## src/rtl/controlador_avanco_if.sv

```systemverilog
// Request/strobe bundle between the user/timer side and controlador_avanco.
// master: request source (buttons, timer, counter readback); slave: the controller.
interface controlador_avanco_if;
  logic       req_manual;
  logic       req_auto;
  logic [1:0] estado_contador;
  logic       avanco;
  logic [1:0] concedido;
  logic       ocupado;
  logic [3:0] descartes;

  modport master (
    output req_manual, req_auto, estado_contador,
    input  avanco, concedido, ocupado, descartes
  );

  modport slave (
    input  req_manual, req_auto, estado_contador,
    output avanco, concedido, ocupado, descartes
  );
endinterface

```

## src/rtl/controlador_avanco.sv

```systemverilog
// controlador_avanco: arbitrates manual/auto advance requests for the mode
// counter, issues a one-cycle advance strobe, enforces a lockout window and
// counts lost requests (saturating at 15).
// Optional feature: define AUTO_PENDENTE_EN to hold one valid auto request
// that arrives while busy and serve it when the controller is free again.
//
// state    | meaning
// LIVRE    | idle, accepting requests
// CONCEDE  | advance strobe cycle, lockout counter loads
// BLOQUEIO | lockout window, counter runs down to 0
module controlador_avanco #(
  parameter int LOCKOUT_CYCLES = 8
) (
  input logic                  clock,
  input logic                  reset,
  controlador_avanco_if.slave  bus
);

  typedef enum logic [1:0] {
    LIVRE    = 2'b00,
    CONCEDE  = 2'b01,
    BLOQUEIO = 2'b10
  } estado_t;

  localparam logic [7:0] CARGA = 8'(LOCKOUT_CYCLES - 1);

  estado_t    estado;
  logic [7:0] contador;
  logic       manual_ant;
  logic       avanco_r;
  logic [1:0] concedido_r;
  logic       ocupado_r;
  logic [3:0] descartes_r;

  logic       edge_manual;
  logic       auto_ok;
  logic       livre;
  logic       serve_livre;
  logic       grant_auto;
  logic       drop_manual;
  logic       drop_auto;
  logic [1:0] incremento;
  logic [4:0] soma;

`ifdef AUTO_PENDENTE_EN
  logic pendente;
  logic set_pend;
  logic clr_pend;
  logic drop_pend;
`endif

  // Request qualification, auto grant decision and per-cycle drop count
  always_comb begin
    edge_manual = bus.req_manual & ~manual_ant;
    auto_ok     = (bus.estado_contador == 2'b01) || (bus.estado_contador == 2'b10);
    livre       = (estado == LIVRE);
    // a manual edge in LIVRE wins, so auto can only be taken without one
    serve_livre = livre & ~edge_manual;
    drop_manual = edge_manual & ~livre;
    drop_auto   = 1'b0;
    grant_auto  = 1'b0;
`ifdef AUTO_PENDENTE_EN
    set_pend  = 1'b0;
    clr_pend  = 1'b0;
    drop_pend = 1'b0;
    if (serve_livre && pendente) begin
      clr_pend = 1'b1;
      if (auto_ok) grant_auto = 1'b1;
      else         drop_pend  = 1'b1;
    end
    if (bus.req_auto) begin
      // with the flag occupied a live request has nowhere to go
      if (!auto_ok || pendente) drop_auto  = 1'b1;
      else if (serve_livre)     grant_auto = 1'b1;
      else                      set_pend   = 1'b1;
    end
    incremento = {1'b0, drop_manual} + {1'b0, drop_auto} + {1'b0, drop_pend};
`else
    if (bus.req_auto) begin
      if (auto_ok && serve_livre) grant_auto = 1'b1;
      else                        drop_auto  = 1'b1;
    end
    incremento = {1'b0, drop_manual} + {1'b0, drop_auto};
`endif
    soma = {1'b0, descartes_r} + {3'b000, incremento};
  end

  // Sequencing FSM with registered strobe, grant source, busy flag and drop counter
  always_ff @(posedge clock) begin
    if (!reset) begin
      estado      <= LIVRE;
      contador    <= '0;
      manual_ant  <= 1'b0;
      avanco_r    <= 1'b0;
      concedido_r <= 2'b00;
      ocupado_r   <= 1'b0;
      descartes_r <= 4'd0;
    end else begin
      manual_ant  <= bus.req_manual;
      avanco_r    <= 1'b0;
      descartes_r <= (soma > 5'd15) ? 4'd15 : soma[3:0];
      case (estado)
        LIVRE: begin
          if (edge_manual) begin
            estado      <= CONCEDE;
            concedido_r <= 2'b01;
            avanco_r    <= 1'b1;
            ocupado_r   <= 1'b1;
          end else if (grant_auto) begin
            estado      <= CONCEDE;
            concedido_r <= 2'b10;
            avanco_r    <= 1'b1;
            ocupado_r   <= 1'b1;
          end
        end
        CONCEDE: begin
          estado   <= BLOQUEIO;
          contador <= CARGA;
        end
        BLOQUEIO: begin
          if (contador == 8'd0) begin
            estado    <= LIVRE;
            ocupado_r <= 1'b0;
          end else begin
            contador <= contador - 8'd1;
          end
        end
        default: begin
          estado    <= LIVRE;
          ocupado_r <= 1'b0;
        end
      endcase
    end
  end

`ifdef AUTO_PENDENTE_EN
  // One-deep pending auto request; lost (uncounted) on reset
  always_ff @(posedge clock) begin
    if (!reset)        pendente <= 1'b0;
    else if (clr_pend) pendente <= 1'b0;
    else if (set_pend) pendente <= 1'b1;
  end
`endif

  assign bus.avanco    = avanco_r;
  assign bus.concedido = concedido_r;
  assign bus.ocupado   = ocupado_r;
  assign bus.descartes = descartes_r;

endmodule

```

## src/flat_wrapper.sv

```systemverilog
// flat-port wrapper written by rule: the top's interface ports become plain ports
module controlador_avanco_flat 
#(
  parameter int LOCKOUT_CYCLES = 8
)
  (clock, reset, bus_req_manual, bus_req_auto, bus_estado_contador, bus_avanco, bus_concedido, bus_ocupado, bus_descartes);
  controlador_avanco_if bus_i ();
  input logic clock;
  input logic reset;
  input wire logic [$bits(bus_i.req_manual)-1:0] bus_req_manual;
  input wire logic [$bits(bus_i.req_auto)-1:0] bus_req_auto;
  input wire logic [$bits(bus_i.estado_contador)-1:0] bus_estado_contador;
  output wire logic [$bits(bus_i.avanco)-1:0] bus_avanco;
  output wire logic [$bits(bus_i.concedido)-1:0] bus_concedido;
  output wire logic [$bits(bus_i.ocupado)-1:0] bus_ocupado;
  output wire logic [$bits(bus_i.descartes)-1:0] bus_descartes;
  assign bus_i.req_manual = bus_req_manual;
  assign bus_i.req_auto = bus_req_auto;
  assign bus_i.estado_contador = bus_estado_contador;
  assign bus_avanco = bus_i.avanco;
  assign bus_concedido = bus_i.concedido;
  assign bus_ocupado = bus_i.ocupado;
  assign bus_descartes = bus_i.descartes;
  controlador_avanco #(.LOCKOUT_CYCLES(LOCKOUT_CYCLES)) u_core (.clock(clock), .reset(reset), .bus(bus_i));
endmodule
```

## config.mk

```make
export PLATFORM = asap7
export DESIGN_NAME = controlador_avanco_flat
export DESIGN_NICKNAME = d
export VERILOG_FILES = /design/src/rtl/controlador_avanco_if.sv /design/src/rtl/controlador_avanco.sv /design/src/flat_wrapper.sv
export SDC_FILE = /design/constraint.sdc
export NUM_CORES = 1
export LEC_CHECK = 0
export ABC_AREA = 0
export BUFFER_PORTS_ARGS = -buffer_cell BUFx2_ASAP7_75t_R
export CORE_UTILIZATION = 59
export CORNER = WC
export CTS_CLUSTER_DIAMETER = 25
export DETAILED_ROUTE_END_ITERATION = 7
export PLACE_DENSITY = 0.84
export SETUP_SLACK_MARGIN = 10.0
export SLEW_MARGIN = 20
export SYNTH_ARGS = -nofsm -noshare
export SYNTH_HDL_FRONTEND = slang
export SYNTH_SLANG_ARGS = --single-unit
```

## constraint.sdc

```tcl
# times in ps, capacitances in fF
create_clock -name clock -period 620 [get_ports clock]
set_input_delay 93 -clock clock [delete_from_list [all_inputs] [get_ports clock]]
set_output_delay 93 -clock clock [all_outputs]
set_load 1 [all_outputs]
```

-- Yosys cells after proc, flatten, opt, wreduce, memory -nomap -nowiden
Cells that the tools add are included.
Widths: inputs -> output; s select.
- $add $sub $neg: 3
- magnitude comparators: 1
- eq/ne operators: 7
- multiplexer cells: 19
- bitwise logic cells: 7
- reduce and logical (&&, ||, !) cells: 11
- operator list (cell ; count):
    $pmux 8 s2 ; 1
    $mux 2 ; 5
    $mux 1 ; 9
    $logic_not 8->1 ; 1
    $mux 8 ; 1
    $reduce_and 2->1 ; 4
    $sub 8x1->8 const B ; 1
    $pmux 2 s3 ; 1
    $add 4x2->5 ; 1
    $gt 5x4->1 const B ; 1
    $eq 2x1->1 const B ; 2
    $eq 2x2->1 const B ; 2
    $mux 4 ; 1
    $not 1->1 ; 4
    $reduce_bool 2->1 ; 2
    $and 1x1->1 ; 3
    $ne 3x2->1 const B ; 1
    $pmux 1 s3 ; 1
    $reduce_and 3->1 ; 1
    $add 1x1->2 ; 1
    $logic_not 2->1 ; 1
    $ne 2x1->1 const B ; 1
    $ne 2x2->1 const B ; 1
    $logic_and 1x1->1 ; 1
    $logic_or 1x1->1 ; 1
- register bits: 19
- input bits: 6
- output and inout port bits: 8

-- Longest topological paths before layout
- word-level depth: 11
- gate-level depth with buffers: 8
- gate-level depth less buffers: 7

-- Worst setup path after synthesis
OpenSTA, ideal clock, no wires.
- kind: in2reg
- start point: input bus_estado_contador[0]
- end point: register u_core.descartes_r[1] (netlist: u_core.bus.descartes[1])
- setup time: 27.6 ps
- arrival time: 386.3 ps
- data required time: 592.4 ps
- slack: 206.2 ps
- stages: 8
- buffers on the path: 1
- cell sequence: XOR2x2 AND4x1 NOR2x1 FAx1 OR2x2 AO21x1 OA211x2 BUFx2
- cells in the longest elaborated chain, start to end: 9
- elaborated cells between the ends (all ways): 10
- classes of those cells: 2 x add/sub; 1 x order compare; 2 x eq/ne; 3 x mux; 2 x reduce/logical
- RTL lines (what ; RTL line ; source):
    from (decl) ; flat_wrapper.sv:12 ; input wire logic [$bits(bus_i.estado_contador)-1:0] bus_estado_contador;
    $eq 2x1->1 / $eq 2x2->1 (equally long branches) ; controlador_avanco.sv:55 ; auto_ok = (bus.estado_contador == 2'b01) || (bus.estado_contador == 2'b10);
    $logic_or 1x1->1 (*) ; controlador_avanco.sv:55 ;
    $logic_and 1x1->1 (*) ; controlador_avanco.sv:80 ; if (auto_ok && serve_livre) grant_auto = 1'b1;
    $mux 1 (*) ; controlador_avanco.sv:80 ;
    $mux 1 (*) ; controlador_avanco.sv:79 ; if (bus.req_auto) begin
    $add 1x1->2 (*) ; controlador_avanco.sv:83 ; incremento = {1'b0, drop_manual} + {1'b0, drop_auto};
    $add 4x2->5 (*) ; controlador_avanco.sv:85 ; soma = {1'b0, descartes_r} + {3'b000, incremento};
    $gt 5x4->1 ; controlador_avanco.sv:101 ; descartes_r <= (soma > 5'd15) ? 4'd15 : soma[3:0];
    $mux 4 (*) ; controlador_avanco.sv:101 ;
    to (signal assigned) ; controlador_avanco.sv:101 ;
    to (decl) ; controlador_avanco.sv:33 ; logic [3:0] descartes_r;
Every way passes the cells marked *; elsewhere a longest branch is shown, timed or not.
A chain may end at the register's enable or synchronous reset.

-- Worst setup path after layout
- start point: register u_core.contador[5]
- end point: register u_core.contador[3]
- cells in the longest elaborated chain, start to end: 3
- RTL lines (what ; RTL line ; source):
    from (decl) ; controlador_avanco.sv:28 ; logic [7:0] contador;
    from (signal assigned) ; controlador_avanco.sv:125 ; contador <= contador - 8'd1;
    $logic_not 8->1 ; controlador_avanco.sv:121 ; if (contador == 8'd0) begin
    $ne 2x2->1 (no source line) ; - ;
    $reduce_and 2->1 (no source line) ; - ;
Every way passes these cells.

==> load_flow_metrics.sql <==
INSERT INTO impl_metrics (metric_group, metric, value, unit) VALUES
('status', 'outcome', 'completed', ''),
('flow_run', 'cap_violations', '0', ''),
('yosys', 'yosysWarnings', '1', ''),
('clock_tree', 'htree_num_levels', '1', ''),
('setup_path', 'worstReg2RegEnd', 'u_core.contador[3]', ''),
('global_route', 'grt_overflow', '0', ''),
('detailed_routing', 'vias_per_cell', '6.097', ''),
('power', 'cell_internal_power', '0.00004659', 'W'),
('clock_tree', 'cts_repair_resize_count', '0', ''),
('yosys', 'post_synth_most_frequent_cells', 'DFFHQNx1, INVx1, OA21x2', ''),
('timing', 'final.setup.worst_slack', '182.2', 'ps'),
('cells_and_area', 'diodes', '0', ''),
('yosys', 'synth_cell_types', '26', ''),
('yosys', 'avgSynthCellArea', '0.1296', 'um^2'),
('setup_path', 'timing.critical_path.arrival', '484', 'ps'),
('placement', 'portBuffers', '13', ''),
('floorplan', 'core', '22.31', 'um^2'),
('cells_and_area', 'final.fill_count', '116', ''),
('power', 'p_sw', '0.00001931', 'W'),
('power', 'leakage', '188.0', 'nW'),
('clock_tree', 'cts_buf_count', '3', ''),
('yosys', 'synth_async_sr_flop_share', '0', '%'),
('global_route', 'first_global_vias', '885', ''),
('timing', 'min_period_over_period', '70.62', '%'),
('setup_path', 'worst-r2r-cell-count', '6', ''),
('cells_and_area', 'finalNetCount', '129', ''),
('clock_tree', 'worst_skew_pair.late_latency', '67', 'ps'),
('clock_tree', 'cts.clk_slew.worst_paths', '49', 'ps'),
('setup_path', 'crit_path_cell_trace', 'AND5x2 -> AOI211x1 -> BUFx3 -> BUFx3 -> OR3x1 -> AOI21x1', ''),
('yosys', 'proportion_of_synthesized_chip_area_in_sequential_cells', '39.22', '%'),
('cells_and_area', 'sequential_cell_area', '5.540', 'um^2'),
('floorplan', 'num_rows', '17', ''),
('cells_and_area', 'flow.area_growth_from_synthesis', '11.87', '%'),
('setup_path', 'critical_path.most_common_cell', 'BUFx3', ''),
('yosys', 'synth_largest_area_cell', 'DFFHQNx1', ''),
('setup_path', 'setup.worst_path.start', 'u_core.contador[5]', ''),
('power', 'sum_of_internal_switching_and_leakage_power', '0.00006609', 'W'),
('timing', 'final.setup.tns', '0', 'ps'),
('setup_path', 'largest_driver_fanout_on_the_critical_path', '7', ''),
('clock_tree', 'tritoncts_num_sinks', '19', ''),
('yosys', 'synth_top_area_share', '39.22', '%'),
('setup_path', 'r2r_setup_slack', '182', 'ps'),
('timing', 'rsz0062_at_grt', 'false', ''),
('detailed_routing', 'postRouteWirelength', '203', 'um'),
('yosys', 'synth_ff_type', 'DFFHQNx1', ''),
('timing', 'timing.fmax', '2284', 'MHz'),
('power', 'vdd.ir_drop.worst', '1618', 'uV'),
('clock_tree', 'clock-root-buffer', 'BUFx2', ''),
('min_path', 'hold_path.class', 'primary input to register', ''),
('yosys', 'synth_adder_area_share', '1.445', '%'),
('clock_tree', 'tritoncts_clock_tree', 'built', ''),
('detailed_routing', 'post-route-drc-count', '0', ''),
('setup_path', 'critical-path-top-delay-family', 'flip-flops', ''),
('yosys', 'synth.ff_latch_count', '19', ''),
('yosys', 'post_synth_inst_count', '109', ''),
('timing', 'min_hold_slack', '53.58', 'ps'),
('setup_path', 'cp_buf_inv_count', '2', ''),
('floorplan', 'start_util', '63.33', '%'),
('power', 'switching_share', '29.22', '%'),
('global_route', 'groute.usage.overall', '5.519', '%'),
('setup_path', 'cp_data_required_time', '666', 'ps'),
('placement', 'place.gp.congestion', '0.5017', ''),
('power', 'pwr_density_cell', '4182', 'nW/um^2'),
('detailed_routing', 'number_of_vias_in_the_routed_layout', '945', ''),
('setup_path', 'endpoint', 'u_core.contador[3]', ''),
('cells_and_area', 'multi_input_comb_area', '7.115', 'um^2'),
('yosys', 'simple_logic_cell_fraction_of_the_synthesized_area', '25.59', '%'),
('detailed_routing', 'detail-route-antenna-nets', '0', ''),
('timing', 'final_report_setup_violation_count', '0', ''),
('placement', 'hpwlAfterDp', '153.8', 'um'),
('yosys', 'synth_area_leaders', 'DFFHQNx1, AOI21x1, OA21x2', '');
## metal layers
metal | vias to the layer above | track usage (%) | part of all wire [%] | wire, um
M1 | 389 | - | - | -
M2 | 499 | 12.47 | 38 | 78
M3 | 42 | 10.02 | 48 | 98
M4 | 15 | 1.115 | 6.4 | 13
M5 | 0 | 3.590 | 5.9 | 12
M6 | 0 | 0 | 0 | 0
M7 | - | 0 | 0 | 0
## state kept, by name (all words and copies together), names as in the netlist
register,cells
u_core.manual_ant,1
u_core.bus.concedido,2
u_core.bus.ocupado,1
u_core.estado,2
u_core.contador,8
u_core.bus.avanco,1
u_core.bus.descartes,4
## layout make-up
class | instances | area share [%]
timing repair buffer | 15 | 7.103
sequential | 19 | 35.06
clock buffer | 4 | 1.845
tap | 34 | 6.273
inverter | 17 | 4.705
multi-input combinational | 66 | 45.02
## power groups by stage
stage	Clock (W)	Combinational [W]	Sequential (W)
after floorplan	0	0.0000169	0.0000351
after global routing	0.0000147	0.0000184	0.0000350
after detailed placement	0	0.0000176	0.0000360
final	0.0000137	0.0000176	0.0000348
after CTS	0.0000138	0.0000176	0.0000348
after global placement	0	0.0000172	0.0000359
## through the flow
stage          instances  cell area [um^2]
6_report             155             15.80
5_1_grt              155             15.80
4_1_cts              155             15.80
3_5_place_dp         151             15.51
3_3_place_gp         149             15.34
2_1_floorplan        109             14.13
## how the worst min path moves through the flow
stage                              endpoint  cells past startpoint  slack (ps)                    start
floorplan           u_core.bus.descartes[3]                      1          81  u_core.bus.descartes[3]
global placement    u_core.bus.descartes[3]                      1          83  u_core.bus.descartes[3]
detailed placement  u_core.bus.descartes[3]                      1          84  u_core.bus.descartes[3]
CTS                       u_core.manual_ant                      2          52           bus_req_manual
global route              u_core.manual_ant                      2          50           bus_req_manual
finish                    u_core.manual_ant                      2          54           bus_req_manual
## cells in the final DEF (no fill, tap or decap), drive strengths merged, types with 2 or more instances in the layout
cell     n
AOI21    7
OA21     8
OR3      7
NAND2    3
AND2     7
AND3     4
INV     17
NOR2     6
OAI21    4
AND4     2
OR2      2
AND5     4
BUF     19
OA211    4
DFFHQN  19
## cells by family (layout without fill, tap and decap cells)
| family | Yosys count | count (layout) |
|---|---|---|
| AND/OR/NAND/NOR | 37 | 37 |
| buffers and inverters | 24 | 36 |
| XOR/XNOR | 2 | 2 |
| flip-flops | 19 | 19 |
| AO/OA/AOI/OAI | 26 | 26 |
| adder cells (fa/ha/maj) | 1 | 1 |
Power figures use the tool's default switching activity.
